This design was run with a modified .lib file in place of the original IHP SG13G2 PDK's. Gate delays, capacitances and power were changed (see the excerpt below), so these are not the results of the original IHP SG13G2. The PDK's .lef, .gds and wire RC files are unchanged.

==> config.mk <==
export PLATFORM = ihp-sg13g2
export DESIGN_NAME = freq_period_meter
export DESIGN_NICKNAME = d
export VERILOG_FILES = /design/src/rtl/freq_period_meter.sv
export SDC_FILE = /design/constraint.sdc
export NUM_CORES = 1
export LEC_CHECK = 0
export BUFFER_PORTS_ARGS = -buffer_cell sg13g2_buf_4
export CAP_MARGIN = 40
export CORE_MARGIN = 18
export CORE_UTILIZATION = 23
export CTS_CLUSTER_SIZE = 8
export DETAILED_ROUTE_END_ITERATION = 12
export HOLD_SLACK_MARGIN = 0.08
export LIB_FILES = /design/modified/sg13g2_stdcell_typ_1p20V_25C.lib
export PLACE_DENSITY_LB_ADDON = 0.08
export SLEW_MARGIN = 20
export SYNTH_ARGS = -nofsm -noshare
export SYNTH_HDL_FRONTEND = slang
export SYNTH_SLANG_ARGS = --single-unit
==> constraint.sdc <==
create_clock -name Clk -period 3.3 [get_ports Clk]
set_clock_uncertainty 0.1 [all_clocks]
set_input_delay 0.99 -clock Clk [delete_from_list [all_inputs] [get_ports Clk]]
set_output_delay 0.99 -clock Clk [all_outputs]
set_load 0.02 [all_outputs]
==> src/rtl/freq_period_meter.sv <==
// freq_period_meter: measures high/low phase lengths of SigIn (divider output) in Clk cycles.
// Latency: Valid one cycle after s0 shows the closing rise; s0 trails SigIn by 1 cycle (3 with sync).
// Backpressure: none; results are overwritten each period, Valid/Timeout are one-cycle strobes.
// Build macro FREQ_PERIOD_METER_SYNC_EN inserts a two-flop synchronizer ahead of s0.
module freq_period_meter #(
  parameter int unsigned CNT_W       = 32,
  parameter int unsigned TIMEOUT_CYC = 65535
) (
  input  logic             Clk,
  input  logic             Reset,
  input  logic             SigIn,
  input  logic             Start,
  input  logic             Continuous,
  output logic [CNT_W-1:0] HighCnt,
  output logic [CNT_W-1:0] LowCnt,
  output logic [CNT_W-1:0] Period,
  output logic             Valid,
  output logic             Busy,
  output logic             Timeout
);

  localparam logic [CNT_W-1:0] CNT_MAX = {CNT_W{1'b1}};
  localparam logic [31:0]      WD_LIMIT = 32'(TIMEOUT_CYC);

  typedef enum logic [1:0] {
    IDLE = 2'd0,
    ARM  = 2'd1,
    HIGH = 2'd2,
    LOW  = 2'd3
  } state_t;

  state_t           state;
  logic             sig_sync;
  logic             s0;
  logic             prev;
  logic             rise;
  logic             fall;
  logic             any_edge;
  logic             expire;
  logic [31:0]      wd_cnt;
  logic [CNT_W-1:0] high_cnt;
  logic [CNT_W-1:0] low_cnt;
  logic [CNT_W:0]   period_sum;
  logic [CNT_W-1:0] period_sat;

  // Saturating increment: counters stick at all-ones instead of wrapping.
  function automatic logic [CNT_W-1:0] sat_inc(input logic [CNT_W-1:0] v);
    return (v == CNT_MAX) ? v : v + CNT_W'(1);
  endfunction

`ifdef FREQ_PERIOD_METER_SYNC_EN
  logic sync_a;
  logic sync_b;

  // Two-flop synchronizer: the divider output may toggle on either Clk edge.
  always_ff @(posedge Clk) begin
    if (Reset) begin
      sync_a <= 1'b0;
      sync_b <= 1'b0;
    end else begin
      sync_a <= SigIn;
      sync_b <= sync_a;
    end
  end

  assign sig_sync = sync_b;
`else
  assign sig_sync = SigIn;
`endif

  // Sample register s0 and its one-cycle-delayed copy for edge detection.
  always_ff @(posedge Clk) begin
    if (Reset) begin
      s0   <= 1'b0;
      prev <= 1'b0;
    end else begin
      s0   <= sig_sync;
      prev <= s0;
    end
  end

  assign rise     = s0 & ~prev;
  assign fall     = ~s0 & prev;
  assign any_edge = rise | fall;
  // An edge in the expiry cycle wins, so expiry requires a quiet cycle.
  assign expire   = ~any_edge & (wd_cnt == WD_LIMIT);

  // Period is summed one bit wider so saturation is independent of the phase counters.
  assign period_sum = {1'b0, high_cnt} + {1'b0, low_cnt};
  assign period_sat = period_sum[CNT_W] ? CNT_MAX : period_sum[CNT_W-1:0];

  // Measurement FSM with watchdog; all outputs are registered here.
  always_ff @(posedge Clk) begin
    if (Reset) begin
      state    <= IDLE;
      wd_cnt   <= '0;
      high_cnt <= '0;
      low_cnt  <= '0;
      HighCnt  <= '0;
      LowCnt   <= '0;
      Period   <= '0;
      Valid    <= 1'b0;
      Busy     <= 1'b0;
      Timeout  <= 1'b0;
    end else begin
      Valid   <= 1'b0;
      Timeout <= 1'b0;
      if (state == IDLE) begin
        if (Start) begin
          state  <= ARM;
          Busy   <= 1'b1;
          wd_cnt <= '0;
        end
      end else if (expire) begin
        // Watchdog abort: results stay at their previous values.
        state   <= IDLE;
        Busy    <= 1'b0;
        Timeout <= 1'b1;
      end else begin
        wd_cnt <= any_edge ? 32'd0 : wd_cnt + 32'd1;
        case (state)
          ARM: begin
            // Only a genuine rise starts a period, so a partial high phase is skipped.
            if (rise) begin
              state    <= HIGH;
              high_cnt <= CNT_W'(1);
            end
          end
          HIGH: begin
            if (fall) begin
              state   <= LOW;
              low_cnt <= CNT_W'(1);
            end else if (s0) begin
              high_cnt <= sat_inc(high_cnt);
            end
          end
          LOW: begin
            if (rise) begin
              HighCnt <= high_cnt;
              LowCnt  <= low_cnt;
              Period  <= period_sat;
              Valid   <= 1'b1;
              if (Continuous) begin
                // The closing rise is the first high cycle of the next period.
                state    <= HIGH;
                high_cnt <= CNT_W'(1);
              end else begin
                state <= IDLE;
                Busy  <= 1'b0;
              end
            end else if (!s0) begin
              low_cnt <= sat_inc(low_cnt);
            end
          end
          default: begin
            state <= IDLE;
            Busy  <= 1'b0;
          end
        endcase
      end
    end
  end

endmodule

==> ihp-sg13g2_excerpts/config.mk <==
# From ihp-sg13g2/config.mk (excerpt)
# A value set with ?= is a default, which the design's own settings replace.
export DONT_USE_CELLS += \
sg13g2_lgcp_1 \
sg13g2_sighold \
sg13g2_slgcp_1 \
sg13g2_dfrbp_2
export MIN_ROUTING_LAYER    ?= Metal2
export MAX_ROUTING_LAYER    ?= Metal5
==> ihp-sg13g2_excerpts/tech.lef <==
# From ihp-sg13g2/lef/sg13g2_tech.lef (excerpt)
LAYER Metal1
  TYPE ROUTING ;
  DIRECTION HORIZONTAL ;
  PITCH 0.42 ;
  WIDTH 0.16 ;
END Metal1
LAYER Metal2
  TYPE ROUTING ;
  DIRECTION VERTICAL ;
  PITCH 0.48 ;
  WIDTH 0.20 ;
END Metal2
LAYER Metal3
  TYPE ROUTING ;
  DIRECTION HORIZONTAL ;
  PITCH 0.42 ;
  WIDTH 0.20 ;
END Metal3
LAYER Metal4
  TYPE ROUTING ;
  DIRECTION VERTICAL ;
  PITCH 0.48 ;
  WIDTH 0.20 ;
END Metal4
LAYER Metal5
  TYPE ROUTING ;
  DIRECTION HORIZONTAL ;
  PITCH 0.42 ;
  WIDTH 0.20 ;
END Metal5
# From ihp-sg13g2/lef/sg13g2_stdcell.lef (excerpt)
SITE CoreSite
  CLASS CORE ;
  SIZE 0.48 BY 3.78 ;
END CoreSite
==> ihp-sg13g2_excerpts/setRC.tcl <==
# From ihp-sg13g2/setRC.tcl (excerpt)
# kohm/um and pF/um, for estimates until the routed wires are extracted.
set_layer_rc -layer Metal2 -resistance 2.53519E-03 -capacitance 1.69121E-04
set_layer_rc -layer Metal3 -resistance 1.54329E-03 -capacitance 1.82832E-04
set_layer_rc -layer Metal4 -resistance 6.31424E-04 -capacitance 1.66454E-04
set_layer_rc -layer Metal5 -resistance 6.84051E-04 -capacitance 8.57431E-05
set_wire_rc -signal -resistance 2.07259E-03 -capacitance 1.73072E-04
set_wire_rc -clock -resistance 2.48603E-03 -capacitance 1.44812E-04
==> ihp-sg13g2_excerpts/modified/cells.lib <==
/* Modified .lib (not the original IHP SG13G2 values) */
/* Excerpt of the modified library that the flow read. Cells: for some kinds of gate, the type with
   the most instances after synthesis (run 1). Some cells of the worst setup path after layout (run
   1) are included. Some of that path's arcs have their delay table, with only the index points near
   the path's slews and loads. Where several tables fit an arc's edges, the slowest sets its delay;
   tables that set no delay on this path are left out. The other tables are samples, cut to their
   first index points. Everything else is left out. */
/* /design/modified/sg13g2_stdcell_typ_1p20V_25C.lib (modified) */
library (sg13g2_stdcell_typ_1p20V_25C) {
  delay_model : table_lookup;
  capacitive_load_unit (1,pf);
  leakage_power_unit : "1pW";
  time_unit : "1ns";
  voltage_unit : "1V";
  input_threshold_pct_fall : 50;
  input_threshold_pct_rise : 50;
  nom_voltage : 1.2;
  output_threshold_pct_fall : 50;
  output_threshold_pct_rise : 50;
  slew_lower_threshold_pct_fall : 20;
  slew_lower_threshold_pct_rise : 20;
  slew_upper_threshold_pct_fall : 80;
  slew_upper_threshold_pct_rise : 80;
  power_lut_template (POWER_7x7ds1) {
    variable_1 : input_transition_time;
    variable_2 : total_output_net_capacitance;
  }
  lu_table_template (TIMING_DELAY_7x7ds1) {
    variable_1 : input_net_transition;
    variable_2 : total_output_net_capacitance;
  }
  power_lut_template (passive_POWER_7x1ds1) {
    variable_1 : input_transition_time;
  }
  cell (sg13g2_a21oi_1) {
    area : 9.072;
    cell_leakage_power : 174.005;
    pin (Y) {
      direction : "output";
      function : "!((A1*A2)+B1)";
      internal_power () {
        related_pin : "B1";
        rise_power (POWER_7x7ds1) {
          index_1 ("0.0186, 0.0966");
          index_2 ("0.001, 0.0234, 0.039");
          values ( \
            "0.00191816, 0.00230087, 0.00226557", \
            "0.00186732, 0.00208801, 0.00212909" \
          );
        }
      }
    }
    pin (A1) {
      direction : "input";
      capacitance : 0.00358656;
    }
    pin (A2) {
      direction : "input";
      capacitance : 0.00362889;
    }
    pin (B1) {
      direction : "input";
      capacitance : 0.00342517;
    }
  }
  cell (sg13g2_a221oi_1) {
    area : 14.5152;
    pin (Y) {
      direction : "output";
      function : "!((A1*A2)+(B1*B2)+C1)";
      timing () {
        related_pin : "C1";
        timing_sense : negative_unate;
        timing_type : combinational;
        when : "(!A1 * !A2 * B1 * !B2)";
        cell_fall (TIMING_DELAY_7x7ds1) {
          index_1 ("0.0966, 0.174, 0.3294");
          index_2 ("0.001, 0.0234");
          values ( \
            "0.0572807, 0.140496", \
            "0.0727241, 0.180516", \
            "0.0929504, 0.240773" \
          );
        }
      }
    }
    pin (A1) {
      direction : "input";
      capacitance : 0.00353019;
    }
    pin (A2) {
      direction : "input";
      capacitance : 0.00357294;
    }
    pin (B1) {
      direction : "input";
      capacitance : 0.00348019;
    }
    pin (B2) {
      direction : "input";
      capacitance : 0.0035945;
    }
    pin (C1) {
      direction : "input";
      capacitance : 0.00339852;
    }
  }
  cell (sg13g2_and2_1) {
    area : 9.072;
    cell_leakage_power : 118.345;
    pin (X) {
      direction : "output";
      function : "(A*B)";
      timing () {
        related_pin : "A";
        timing_sense : positive_unate;
        timing_type : combinational;
        cell_rise (TIMING_DELAY_7x7ds1) {
          index_1 ("0.0186, 0.0966, 0.174");
          index_2 ("0.001, 0.0234");
          values ( \
            "0.0722643, 0.147239", \
            "0.107351, 0.183387", \
            "0.130376, 0.207313" \
          );
        }
      }
    }
    pin (A) {
      direction : "input";
      capacitance : 0.00302565;
    }
    pin (B) {
      direction : "input";
      capacitance : 0.00301798;
    }
  }
  cell (sg13g2_buf_1) {
    area : 7.2576;
    cell_leakage_power : 87.1504;
    pin (X) {
      direction : "output";
      function : "A";
    }
    pin (A) {
      direction : "input";
      capacitance : 0.00251236;
    }
  }
  cell (sg13g2_buf_4) {
    area : 14.5152;
    pin (X) {
      direction : "output";
      function : "A";
      timing () {
        related_pin : "A";
        timing_sense : positive_unate;
        timing_type : combinational;
        cell_rise (TIMING_DELAY_7x7ds1) {
          index_1 ("0.0186, 0.0966, 0.174");
          index_2 ("0.001, 0.0936");
          values ( \
            "0.0715713, 0.147937", \
            "0.113688, 0.191248", \
            "0.14349, 0.223547" \
          );
        }
      }
    }
    pin (A) {
      direction : "input";
      capacitance : 0.00410939;
    }
  }
  cell (sg13g2_dfrbpq_1) {
    area : 48.9888;
    cell_leakage_power : 622.83;
    pin (Q) {
      direction : "output";
      function : "IQ";
      timing () {
        related_pin : "CLK";
        timing_sense : non_unate;
        timing_type : rising_edge;
        cell_fall (TIMING_DELAY_7x7ds1) {
          index_1 ("0.0186, 0.0966");
          index_2 ("0.0234, 0.039, 0.0648");
          values ( \
            "0.23003, 0.268104, 0.330945", \
            "0.271538, 0.309763, 0.372571" \
          );
        }
      }
    }
    pin (CLK) {
      direction : "input";
      capacitance : 0.00301895;
      internal_power () {
        rise_power (passive_POWER_7x1ds1) {
          index_1 ("0.0186, 0.0966");
          values ( \
            "0.0106049, 0.0102341" \
          );
        }
      }
    }
    pin (D) {
      direction : "input";
      capacitance : 0.00154739;
    }
    pin (RESET_B) {
      direction : "input";
      capacitance : 0.00554446;
    }
    ff (IQ,IQN) {
      clear : "RESET_B'";
      clocked_on : "CLK";
      next_state : "D";
    }
  }
  cell (sg13g2_inv_1) {
    area : 5.4432;
    cell_leakage_power : 88.8345;
    pin (Y) {
      direction : "output";
      function : "!(A)";
      timing () {
        related_pin : "A";
        timing_sense : negative_unate;
        timing_type : combinational;
        cell_rise (TIMING_DELAY_7x7ds1) {
          index_1 ("0.0186, 0.0966");
          index_2 ("0.001, 0.0234");
          values ( \
            "0.0164518, 0.0679175", \
            "0.0318667, 0.101903" \
          );
        }
      }
    }
    pin (A) {
      direction : "input";
      capacitance : 0.00364166;
    }
  }
  cell (sg13g2_mux2_1) {
    area : 18.144;
    cell_leakage_power : 266.046;
    pin (X) {
      direction : "output";
      function : "(!S*A0)+(S*A1)";
      timing () {
        related_pin : "A0";
        timing_sense : positive_unate;
        timing_type : combinational;
        cell_rise (TIMING_DELAY_7x7ds1) {
          index_1 ("0.0186, 0.0966, 0.174");
          index_2 ("0.001, 0.0234, 0.039");
          values ( \
            "0.101091, 0.191455, 0.248255", \
            "0.146533, 0.237323, 0.294246", \
            "0.177456, 0.269389, 0.326495" \
          );
        }
      }
    }
    pin (A0) {
      direction : "input";
      capacitance : 0.00269713;
    }
    pin (A1) {
      direction : "input";
      capacitance : 0.00279807;
    }
    pin (S) {
      direction : "input";
      capacitance : 0.0048988;
    }
  }
  cell (sg13g2_nand2_1) {
    area : 7.2576;
    cell_leakage_power : 96.6823;
    pin (Y) {
      direction : "output";
      function : "!(A*B)";
      internal_power () {
        related_pin : "B";
        rise_power (POWER_7x7ds1) {
          index_1 ("0.0186, 0.0966");
          index_2 ("0.001, 0.0234");
          values ( \
            "0.00224424, 0.00241398", \
            "0.00206872, 0.00225736" \
          );
        }
      }
    }
    pin (A) {
      direction : "input";
      capacitance : 0.00285707;
    }
    pin (B) {
      direction : "input";
      capacitance : 0.00294834;
    }
  }
  cell (sg13g2_nand3b_1) {
    area : 12.7008;
    pin (Y) {
      direction : "output";
      function : "!(!A_N*B*C)";
      timing () {
        related_pin : "A_N";
        timing_sense : positive_unate;
        timing_type : combinational;
        cell_fall (TIMING_DELAY_7x7ds1) {
          index_1 ("0.0186, 0.0966");
          index_2 ("0.001, 0.0234");
          values ( \
            "0.0692948, 0.194792", \
            "0.0980152, 0.22353" \
          );
        }
      }
    }
    pin (A_N) {
      direction : "input";
      capacitance : 0.00220033;
    }
    pin (B) {
      direction : "input";
      capacitance : 0.00294336;
    }
    pin (C) {
      direction : "input";
      capacitance : 0.00295994;
    }
  }
  cell (sg13g2_nor2_1) {
    area : 7.2576;
    cell_leakage_power : 64.6803;
    pin (Y) {
      direction : "output";
      function : "!(A+B)";
    }
    pin (A) {
      direction : "input";
      capacitance : 0.00310149;
    }
    pin (B) {
      direction : "input";
      capacitance : 0.00297744;
    }
  }
  cell (sg13g2_nor3_1) {
    area : 9.072;
    pin (Y) {
      direction : "output";
      function : "!(A+B+C)";
      timing () {
        related_pin : "C";
        timing_sense : negative_unate;
        timing_type : combinational;
        cell_fall (TIMING_DELAY_7x7ds1) {
          index_1 ("0.0186, 0.0966");
          index_2 ("0.001, 0.0234, 0.039");
          values ( \
            "0.0310233, 0.0952991, 0.138466", \
            "0.0616504, 0.155276, 0.20238" \
          );
        }
      }
    }
    pin (A) {
      direction : "input";
      capacitance : 0.0030712;
    }
    pin (B) {
      direction : "input";
      capacitance : 0.00308271;
    }
    pin (C) {
      direction : "input";
      capacitance : 0.00295674;
    }
  }
  cell (sg13g2_o21ai_1) {
    area : 9.072;
    cell_leakage_power : 111.443;
    pin (Y) {
      direction : "output";
      function : "!((A1+A2)*B1)";
      timing () {
        related_pin : "A1";
        timing_sense : negative_unate;
        timing_type : combinational;
        cell_rise (TIMING_DELAY_7x7ds1) {
          index_1 ("0.0186, 0.0966, 0.174");
          index_2 ("0.001, 0.0234");
          values ( \
            "0.0621626, 0.207973", \
            "0.0886739, 0.23811", \
            "0.105912, 0.263901" \
          );
        }
      }
    }
    pin (A1) {
      direction : "input";
      capacitance : 0.00279839;
    }
    pin (A2) {
      direction : "input";
      capacitance : 0.0027727;
    }
    pin (B1) {
      direction : "input";
      capacitance : 0.00266399;
    }
  }
  cell (sg13g2_or2_1) {
    area : 9.072;
    cell_leakage_power : 134.427;
    pin (X) {
      direction : "output";
      function : "(A+B)";
    }
    pin (A) {
      direction : "input";
      capacitance : 0.00229594;
    }
    pin (B) {
      direction : "input";
      capacitance : 0.00213632;
    }
  }
  cell (sg13g2_or4_1) {
    area : 14.5152;
    pin (X) {
      direction : "output";
      function : "(A+B+C+D)";
      timing () {
        related_pin : "B";
        timing_sense : positive_unate;
        timing_type : combinational;
        cell_rise (TIMING_DELAY_7x7ds1) {
          index_1 ("0.174, 0.3294, 0.6408");
          index_2 ("0.001, 0.0234");
          values ( \
            "0.135095, 0.204209", \
            "0.175911, 0.247614", \
            "0.233869, 0.312215" \
          );
        }
      }
    }
    pin (A) {
      direction : "input";
      capacitance : 0.0024067;
    }
    pin (B) {
      direction : "input";
      capacitance : 0.00232235;
    }
    pin (C) {
      direction : "input";
      capacitance : 0.00229188;
    }
    pin (D) {
      direction : "input";
      capacitance : 0.00221553;
    }
  }
  cell (sg13g2_tiehi) {
    area : 7.2576;
    cell_leakage_power : 73.7439;
    pin (L_HI) {
      direction : "output";
      function : "1";
    }
  }
  cell (sg13g2_xnor2_1) {
    area : 14.5152;
    cell_leakage_power : 153.866;
    pin (Y) {
      direction : "output";
      function : "!(A^B)";
      timing () {
        related_pin : "A";
        timing_sense : non_unate;
        timing_type : combinational;
        cell_rise (TIMING_DELAY_7x7ds1) {
          index_1 ("0.0186, 0.0966, 0.174");
          index_2 ("0.001, 0.0234, 0.039");
          values ( \
            "0.0538521, 0.184551, 0.273584", \
            "0.0811184, 0.216397, 0.30579", \
            "0.0980567, 0.243903, 0.334069" \
          );
        }
      }
    }
    pin (A) {
      direction : "input";
      capacitance : 0.00556557;
    }
    pin (B) {
      direction : "input";
      capacitance : 0.00503743;
    }
  }
}
Results with the modified .lib:
; Word level (Yosys, flattened, before mapping)
; Cells that the tools add are included.
; W data, S select, Z words.
[totals]
regBits = 199
latch_bits = 0
ramBits = 0
romBits = 0
output_inout_bits = 99
memories = 0
[op_classes]
add_sub_neg = 4
mul = 0
div = 0
order_cmp = 0
n_eq_ne = 23
n_shift = 0
n_mux = 33
bitwise_logic = 10
n_reduce_logical = 12
[ops]
columns = operator, count
row1 = $mux W32, 15
row2 = $add A32 B1 Y32 const B, 3
row3 = $pmux W32 S3, 1
row4 = $eq A32 B32 Y1 const B, 2
row5 = $pmux W32 S2, 1
row6 = $add A32 B32 Y33, 1
row7 = $eq A32 B16 Y1 const B, 1
row8 = $ne A2 B2 Y1 const B, 11
row9 = $ne A4 B4 Y1 const B, 4
row10 = $mux W2, 7
row11 = $reduce_and A4 Y1, 3
row12 = $reduce_and A9 Y1, 1
row13 = $mux W1, 7
row14 = $reduce_and A7 Y1, 1
row15 = $not A1 Y1, 6
row16 = $pmux W2 S3, 1
row17 = $eq A2 B2 Y1 const B, 2
row18 = $reduce_or A2 Y1, 2
row19 = $reduce_or A4 Y1, 1
row20 = $and A1 B1 Y1, 3
row21 = $ne A3 B1 Y1 const B, 1
row22 = $reduce_bool A3 Y1, 1
row23 = $eq A2 B1 Y1 const B, 1
row24 = $logic_not A2 Y1, 1
row25 = 5 further kinds, 5

; Logic depth before layout (Yosys ltp)
; Gate-level depths: netlist (run 1).
[logic_depth]
ltp_word = 7
ltp_mapped = 19

; Worst setup path after synthesis (run 1)
; OpenSTA, ideal clock, no wires.
[synth_timing]
path_kind = input to register
startpoint = in Start
endpoint = reg wd_cnt[31]
setup_ps = 136
arrival_ps = 2729
required_time_ps = 3064
setup_slack_ps = 334
stages = 12
cell_sequence = nor3_1 -> nand2b_1 -> nor4_1 -> nand2_2 -> nor2_2 -> and4_2 -> nand4_1 -> nor3_1 -> and3_2 -> nand3_1 -> xor2_1 -> nor2_2
[synth_between]
elab_chain_cells = 2
[synth_lines]
columns = item, line_no
row1 = "start, declared", 12  ; input logic Start,
row2 = $ne A2 B2 Y1 (no source line), n/a
row3 = $reduce_and A2 Y1 (no source line), n/a
row4 = "end signal, assigned", 120  ; wd_cnt <= any_edge ? 32'd0 : wd_cnt + 32'd1;
row5 = "end, declared", 40  ; logic [31:0] wd_cnt;
; Every way passes these cells.
; A chain may end at the register's enable or synchronous reset.

; Final worst setup path (run 1)
[layout_timing]
startpoint = reg high_cnt[15]
endpoint = reg Period[4]
[layout_between]
elab_chain_cells = 2
[layout_lines]
columns = item, line_no
row1 = "start, declared", 41  ; logic [CNT_W-1:0] high_cnt;
row2 = "start signal, assigned", 134  ; high_cnt <= sat_inc(high_cnt);
row3 = $add A32 B32 Y33, 89  ; assign period_sum = {1'b0, high_cnt} + {1'b0, low_cnt};
row4 = $mux W32, 90  ; assign period_sat = period_sum[CNT_W] ? CNT_MAX : period_sum[CNT_W-1:0];
row5 = "end signal, assigned", 141  ; Period <= period_sat;
row6 = "end, declared", 16  ; output logic [CNT_W-1:0] Period,
; Every way passes these cells.

; Cells and area after synthesis (run 1), for the excerpt's cell types
[synth_cells_by_type]
columns = cell_type, count, total_area_um2
row1 = dfrbpq_1, 199, 9748.8
row2 = nand2_1, 177, 1284.6
row3 = a21oi_1, 153, 1388.0
row4 = nor2_1, 139, 1008.8
row5 = o21ai_1, 125, 1134.0
row6 = buf_1, 90, 653.2
row7 = xnor2_1, 50, 725.8
row8 = inv_1, 43, 234.1
row9 = and2_1, 40, 362.9
row10 = nand3b_1, 27, 342.9
row11 = buf_4, 23, 333.8
row12 = nor3_1, 21, 190.5
row13 = a221oi_1, 15, 217.7
row14 = or2_1, 15, 136.1
row15 = or4_1, 3, 43.5
row16 = mux2_1, 2, 36.3
row17 = tiehi, 1, 7.3
row18 = other types (21), 267, 3247.1
row19 = all cells, 1390, 21095.3

; Slew, load and delay along the final worst setup path (run 1)
; Loads are pin plus wire capacitance. Wire resistance can move a delay away from a plain table lookup.
[layout_path_start]
path_kind = register to register
launch_clk_at_ns = 0.3186
[layout_path_arcs]
columns = cell_type, arc, edges, input_wire_delay_ns, input_transition_ns, fanout, load_cap_pF, arc_delay_ns, out_arrival_ns
row1 = dfrbpq_1, CLK -> Q, rise -> fall, 0.0000, 0.0245, 6, 0.0313, 0.2523, 0.5708
row2 = or2_1, A -> X, fall -> fall, 0.0001, 0.1114, 4, 0.0155, 0.1669, 0.7379
row3 = a221oi_1, B2 -> Y, fall -> rise, 0.0001, 0.0641, 2, 0.0118, 0.2522, 0.9902
row4 = buf_1, A -> X, rise -> rise, 0.0002, 0.2386, 2, 0.0108, 0.1472, 1.1376
row5 = nor3_1, C -> Y, rise -> fall, 0.0002, 0.0585, 1, 0.0036, 0.0560, 1.1937
row6 = nor4_1, B -> Y, fall -> rise, 0.0000, 0.0809, 1, 0.0055, 0.2407, 1.4344
row7 = a221oi_1, C1 -> Y, rise -> fall, 0.0000, 0.2053, 2, 0.0138, 0.1428, 1.5773
row8 = a221oi_1, A1 -> Y, fall -> rise, 0.0003, 0.1453, 1, 0.0121, 0.2834, 1.8610
row9 = buf_2, A -> X, rise -> rise, 0.0003, 0.2442, 2, 0.0210, 0.1677, 2.0290
row10 = a21o_1, B1 -> X, rise -> rise, 0.0004, 0.0598, 2, 0.0107, 0.1138, 2.1432
row11 = a22oi_1, A1 -> Y, rise -> fall, 0.0002, 0.0644, 1, 0.0052, 0.0936, 2.2369
row12 = nand3b_1, A_N -> Y, fall -> fall, 0.0000, 0.0942, 3, 0.0147, 0.1738, 2.4108
row13 = nor4_1, D -> Y, fall -> rise, 0.0002, 0.1333, 1, 0.0036, 0.1777, 2.5887
row14 = or4_1, B -> X, rise -> rise, 0.0000, 0.1768, 2, 0.0101, 0.1637, 2.7524
row15 = buf_2, A -> X, rise -> rise, 0.0001, 0.0545, 1, 0.0114, 0.0902, 2.8427
row16 = buf_8, A -> X, rise -> rise, 0.0001, 0.0356, 6, 0.0711, 0.0891, 2.9320
row17 = buf_4, A -> X, rise -> rise, 0.0070, 0.0502, 3, 0.0250, 0.1085, 3.0474
row18 = a21oi_2, A1 -> Y, rise -> fall, 0.0002, 0.0419, 1, 0.0049, 0.0604, 3.1079
[layout_path_end]
arrival_ns = 3.1080
required_time_ns = 3.3889
setup_slack_ns = 0.2810

Results with the modified .lib:
==> flow_summary_export.csv, run 1 <==
group,metric,value,unit
sta,rsz0062_at_grt,"no",
finish,final_cell_mix,"199 x dfrbpq_1, 199 x tiehi, 177 x nand2_1, 153 x a21oi_1, 139 x nor2_1",
global_routing,grt_pass1_vias,10400,
sta,slew_viol_final,0,
status,violations,"fanout limit",
global_routing,overflow,0,
cts,cts.sinks,199,
finish,diodes,0,
global_routing,antenna_found_initial,0,
critical_path,arrival,3.11,ns
route,drcViolationCount,0,
place,place_congestion,0.474,
sta,slew_headroom,0.823,
place,dp_cells,1698,
route,initialDrtViolationCount,333,
route,viasPerCell,5.65,
global_routing,grtUsagemetal3,0.0967,
synthesis,synth_cell_types,38,
cts,cts_tree,"done",
finish,drive_above_1_share,0.131,
pwr,p_leak,5150,nW
critical_path,required,3.39,ns
synthesis,synthCells,1390,
place,port_buffers,103,
route,vias,9927,
synthesis,synth_area,21100,µm²
place,dpl.hpwl,38.3,mm
route,wirelength,49.0,mm
cts,clkLatencyLatePin,0.33,ns
cts,path_clk_slew,0.02,ns
sta,setup_slack,0.281,ns
sta,hold_viol,0,
die,ioPinCount,104,
synthesis,synth_area_per_cell,15.2,µm²
global_routing,grt_use_metal4,0.000842,
global_routing,grt_max_degree,17,
die,die_w,339,µm
die,num_rows,79,
sta,tns,0,ns
synthesis,synth-seq-area-share,0.462,
critical_path,timing.rr.end,"Period[4]",
global_routing,grt_util_metal2,0.134,
route,routedWlPerCell,27.9,µm
die,initial_core_util,0.234,
critical_path,end_kind,"flop",
sta,period_minus_slack,3.02,ns
critical_path,criticalPathCategory,"flop to flop",
die,fp.dieArea,115000,µm²
sta,setup_viol,0,
hold_path,hold_path_class,"flop to flop",
die,core,90300,µm²
hold_path,hold_end,"LowCnt[17]",
flow_run,cap_violations,0,
global_routing,track_usage,0.0571,
sta,max_freq,331,MHz
route,dr.pass1.iters,4,
cts,postCtsHoldBufs,0,
die,tapCellCount,0,
cts,clock_tree.buffer_depth,3,
finish,syn2layout_area_growth,24.1,%
sta,drv_fanout,1,
sta,post-route-period-util,0.915,
status,status,"complete, but fails checks",
synthesis,yosys_warnings,1,
synthesis,synth_seq_cells,199,
cts,cts_root_buffer,"buf_16",
critical_path,rr_startpoint,"high_cnt[15]",
hold_path,whs_path_depth,2,
cts,numCtsBuffers,49,
route,drtAntennaViolNets,0,
critical_path,start_kind,"flop",
pwr,ir_worst_vdd,4.57,mV
global_routing,grt_pass1_wl,75.2,mm
global_routing,grt-busiest-layer,"Metal2",
place,place_area,23800,µm²
critical_path,path_max_fanout,6,
sta,tightest_slew,0.444,ns
pwr,power_density,221,nW/µm²
synthesis,synth_top_flop_cell,"dfrbpq_1",
finish,stdcell_count,1758,
hold_path,worstHoldStart,"LowCnt[17]",
die,die_y,339,µm
finish,fin_area,26200,µm²
cts,h-tree-depth,5,
critical_path,r2r_cells,17,
place,place_ws,0.168,ns
critical_path,ff2ff_setup_slack,0.28,ns
finish,n_fill_cell,6161,
finish,final_nets,1758,
-- metrics by stage --
| stage | utilization | hold slack (ns) | total power [W] |
|---|---|---|---|
| floorplan | - | 0.229 | 0.00326 |
| global placement | 0.264 | 0.222 | 0.00330 |
| detailed placement | 0.264 | 0.224 | 0.00330 |
| CTS | 0.289 | 0.232 | 0.00585 |
| global route | 0.290 | 0.242 | 0.00598 |
| finish | 0.290 | 0.227 | 0.00577 |
-- cells in the mapped netlist (29+ instances only) --
master,number,area [µm²]
a21oi_1,153,1390
a21oi_2,30,435
and2_1,40,363
buf_1,90,653
buf_2,29,263
dfrbpq_1,199,9750
inv_1,43,234
nand2_1,177,1280
nand3_1,40,363
nor2_1,139,1010
o21ai_1,125,1130
xnor2_1,50,726
xor2_1,31,450
-- kinds of logic (layout without fill, tap and decap cells) --
group / Yosys count / after routing / share of synthesized area
simple gates: 556 / 556 / 0.229
compound gates: 360 / 360 / 0.171
flops: 199 / 199 / 0.462
buf+inv: 191 / 361 / 0.0802
xor+xnor: 81 / 81 / 0.0557
mux: 2 / 2 / 0.00172
other cells: 1 / 199 / 0.000344
-- state kept, by name, summed over array words and instances (netlist names) --
name and cells:
Busy 1, wd_cnt 32, Timeout 1, prev 1
Period 32, Valid 1, s0 1, low_cnt 32
HighCnt 32, high_cnt 32, state 2, LowCnt 32
-- worst max path at each step --
| stage | cells after the start | slack [ns] | end | startpoint |
|---|---|---|---|---|
| floorplan | 12 | 0.33 | wd_cnt[31] | Start |
| global placement | 16 | 0.20 | Period[26] | high_cnt[15] |
| detailed placement | 15 | 0.17 | Period[27] | high_cnt[15] |
| CTS | 15 | 0.13 | Period[25] | high_cnt[15] |
| global route | 16 | 0.02 | Period[17] | low_cnt[6] |
| finish | 17 | 0.28 | Period[4] | high_cnt[15] |
-- cell type report --
type / instances / area, µm² / share of cell area
Tie cell: 199 / 1440 / 0.0552
Timing Repair Buffer: 262 / 2790 / 0.107
Multi-Input combinational cell: 999 / 9670 / 0.369
Sequential cell: 199 / 9750 / 0.372
Inverter: 43 / 234 / 0.00894
Clock buffer: 56 / 2290 / 0.0873
-- power breakdown --
group | switching [W] | internal [W]
clock network | 0.000983 | 0.00151
registers | 0.00000471 | 0.00315
logic | 0.0000938 | 0.0000240
-- critical path: stages, from the launching register on --
cell and delay, ns:
dfrbpq_1 0.25, or2_1 0.17, a221oi_1 0.25, buf_1 0.15
nor3_1 0.06, nor4_1 0.24, a221oi_1 0.14, a221oi_1 0.28
buf_2 0.17, a21o_1 0.11, a22oi_1 0.09, nand3b_1 0.17
nor4_1 0.18, or4_1 0.16, buf_2 0.09, buf_8 0.09
buf_4 0.11, a21oi_2 0.06
-- per-layer routing --
metal / wire length [µm] / part of all wire
Metal2: 26000 / 0.53
Metal3: 22400 / 0.46
Metal4: 580 / 0.012
Metal5: 0 / 0
-- timing repair --
action	in CTS	in global routing
endpoints found under the setup margin	0	59
setup buffers	0	4
resized for setup	0	3
Power figures use the tool's default switching activity.
==> run 2, diff against run 1 <==
- CELL_PAD_IN_SITES_DETAIL_PLACEMENT: not set -> 0
- CELL_PAD_IN_SITES_GLOBAL_PLACEMENT: not set -> 1
Results with the modified .lib:
==> run 2 against run 1 <==
Compared with the run above:
- the run still ends with fanout limit unresolved
- sequential share of layout area shrank 0.29 points
- routed wire length increased by 0.89%
- worst setup slack better by 0.091 ns
- cell count is 1.4% higher
- first-iteration DRC count grew 11%
- die area unchanged
- count of clock-buffer cells in the layout unchanged
- clock power about the same
- non-clock buffer count is 25 higher
- sequential power about the same
- critical path type unchanged
- largest cell class unchanged
- largest power group unchanged
- highest routed layer is now Metal5
==> flow_summary_export.csv, run 2 (synthesized netlist as in run 1, its figures left out) <==
group,metric,value,unit
route,routedWlPerCell,27.7,µm
route,wl_metal4,465,µm
route,metal2Wirelength,26.6,mm
die,tapCellCount,0,
route,drcViolationCount,0,
die,die_y,339,µm
route,wirelength,49.4,mm
finish,n_fill_cell,6181,
cts,numCtsBuffers,49,
global_routing,grt_use_metal4,0.000549,
route,vias,10100,
sta,setup_slack,0.372,ns
die,ioPinCount,104,
finish,drive_above_1_share,0.132,
sta,tns,0,ns
route,dr.pass1.iters,4,
hold_path,hold_path_class,"flop to flop",
critical_path,criticalPathCategory,"flop to flop",
route,initialDrtViolationCount,371,
cts,cts_tree,"done",
place,port_buffers,103,
global_routing,grt_util_metal2,0.140,
sta,hold_viol,0,
critical_path,path_max_fanout,8,
cts,clock_tree.buffer_depth,3,
sta,drv_fanout,1,
place,place_ws,0.154,ns
sta,rsz0062_at_grt,"no",
hold_path,worstHoldStart,"HighCnt[13]",
sta,setup_viol,0,
status,status,"complete, but fails checks",
finish,final_cell_mix,"199 x dfrbpq_1, 199 x tiehi, 177 x nand2_1, 153 x a21oi_1, 153 x buf_1",
critical_path,arrival,3.01,ns
pwr,p_leak,5130,nW
global_routing,grt_max_degree,17,
route,wl_metal3,22.4,mm
route,drtAntennaViolNets,0,
finish,final_nets,1783,
cts,h-tree-depth,5,
route,viasPerCell,5.68,
flow_run,cap_violations,0,
sta,max_freq,341,MHz
sta,slew_viol_final,0,
pwr,ir_worst_vdd,5.41,mV
sta,period_minus_slack,2.93,ns
pwr,total_power,0.00577,W
place,dpl.hpwl,39.0,mm
finish,fin_area,26400,µm²
die,fp.dieArea,115000,µm²
finish,diodes,0,
global_routing,overflow,0,
cts,cts_root_buffer,"buf_16",
pwr,power_density,219,nW/µm²
critical_path,rr_startpoint,"low_cnt[1]",
finish,syn2layout_area_growth,25.1,%
global_routing,grtUsagemetal3,0.0941,
place,place_congestion,0.472,
die,core,90300,µm²
global_routing,grt_pass1_wl,75.7,mm
critical_path,end_kind,"flop",
cts,path_clk_slew,0.02,ns
global_routing,track_usage,0.0576,
place,place_area,24100,µm²
die,initial_core_util,0.234,
critical_path,required,3.38,ns
critical_path,start_kind,"flop",
cts,cts.sinks,199,
global_routing,antenna_found_initial,0,
sta,tightest_slew,0.550,ns
sta,slew_headroom,0.781,
status,violations,"fanout limit",
die,num_rows,79,
global_routing,grt-busiest-layer,"Metal2",
global_routing,grt_pass1_vias,10600,
sta,post-route-period-util,0.887,
die,die_w,339,µm
cts,clkLatencyLatePin,0.33,ns
critical_path,critPathLaunch,"low_cnt[1]",
sta,hold_slack,0.227,ns
run 2: metrics by stage:
stage | instances | util
detailed placement | 1725 | 0.267
global placement | 1725 | 0.267
finish | 1783 | 0.292
CTS | 1781 | 0.292
floorplan | 1588 | -
global route | 1783 | 0.292
run 2: layout make-up:
| class | instances | area (µm²) | share of cell area |
|---|---|---|---|
| tie cells | 199 | 1440 | 0.0547 |
| flip-flops and latches | 199 | 9750 | 0.370 |
| multi-input cells | 999 | 9650 | 0.366 |
| clock buffers | 56 | 2290 | 0.0867 |
| repair buffers | 287 | 3020 | 0.114 |
| inverters | 43 | 234 | 0.00887 |
run 2: path summary, 6_finish.rpt:
| path | slack [ns] | depth (start not counted) | end |
|---|---|---|---|
| max | 0.37 | 14 | low_cnt[12] |
| min | 0.23 | 2 | HighCnt[13] |
| max reg2reg | 0.37 | 14 | low_cnt[12] |
| min reg2reg | 0.23 | 2 | HighCnt[13] |
run 2: where the power goes:
group          switching [W]  internal [W]  total (W)
sequential        0.00000443       0.00315    0.00315
clock               0.000979       0.00151    0.00250
combinational      0.0000954     0.0000252   0.000121
total                0.00108       0.00469    0.00577
run 2: critical path: stages, from the launching register on:
cell      delay (ns)
dfrbpq_1        0.26
buf_1           0.15
nand3_1         0.14
nor4_2          0.25
nand4_1         0.23
nor4_1          0.23
buf_1           0.14
and2_1          0.15
and4_1          0.26
nand2_1         0.09
o21ai_1         0.21
buf_2           0.20
buf_1           0.19
o21ai_1         0.10
a21oi_1         0.08
run 2: timing repair:
item / CTS / global route
hold buffers: 0 / 0
endpoints found under the hold margin: 0 / 0
setup buffers: 0 / 2
setup endpoints to repair: 0 / 30
gates resized for setup: 0 / 3
run 2: per-layer routing:
| layer | vias up | share of wire |
|---|---|---|
| Metal5 | - | 0.00012 |
| Metal4 | 4 | 0.0094 |
| Metal1 | 5470 | - |
| Metal2 | 4577 | 0.54 |
| Metal3 | 75 | 0.45 |
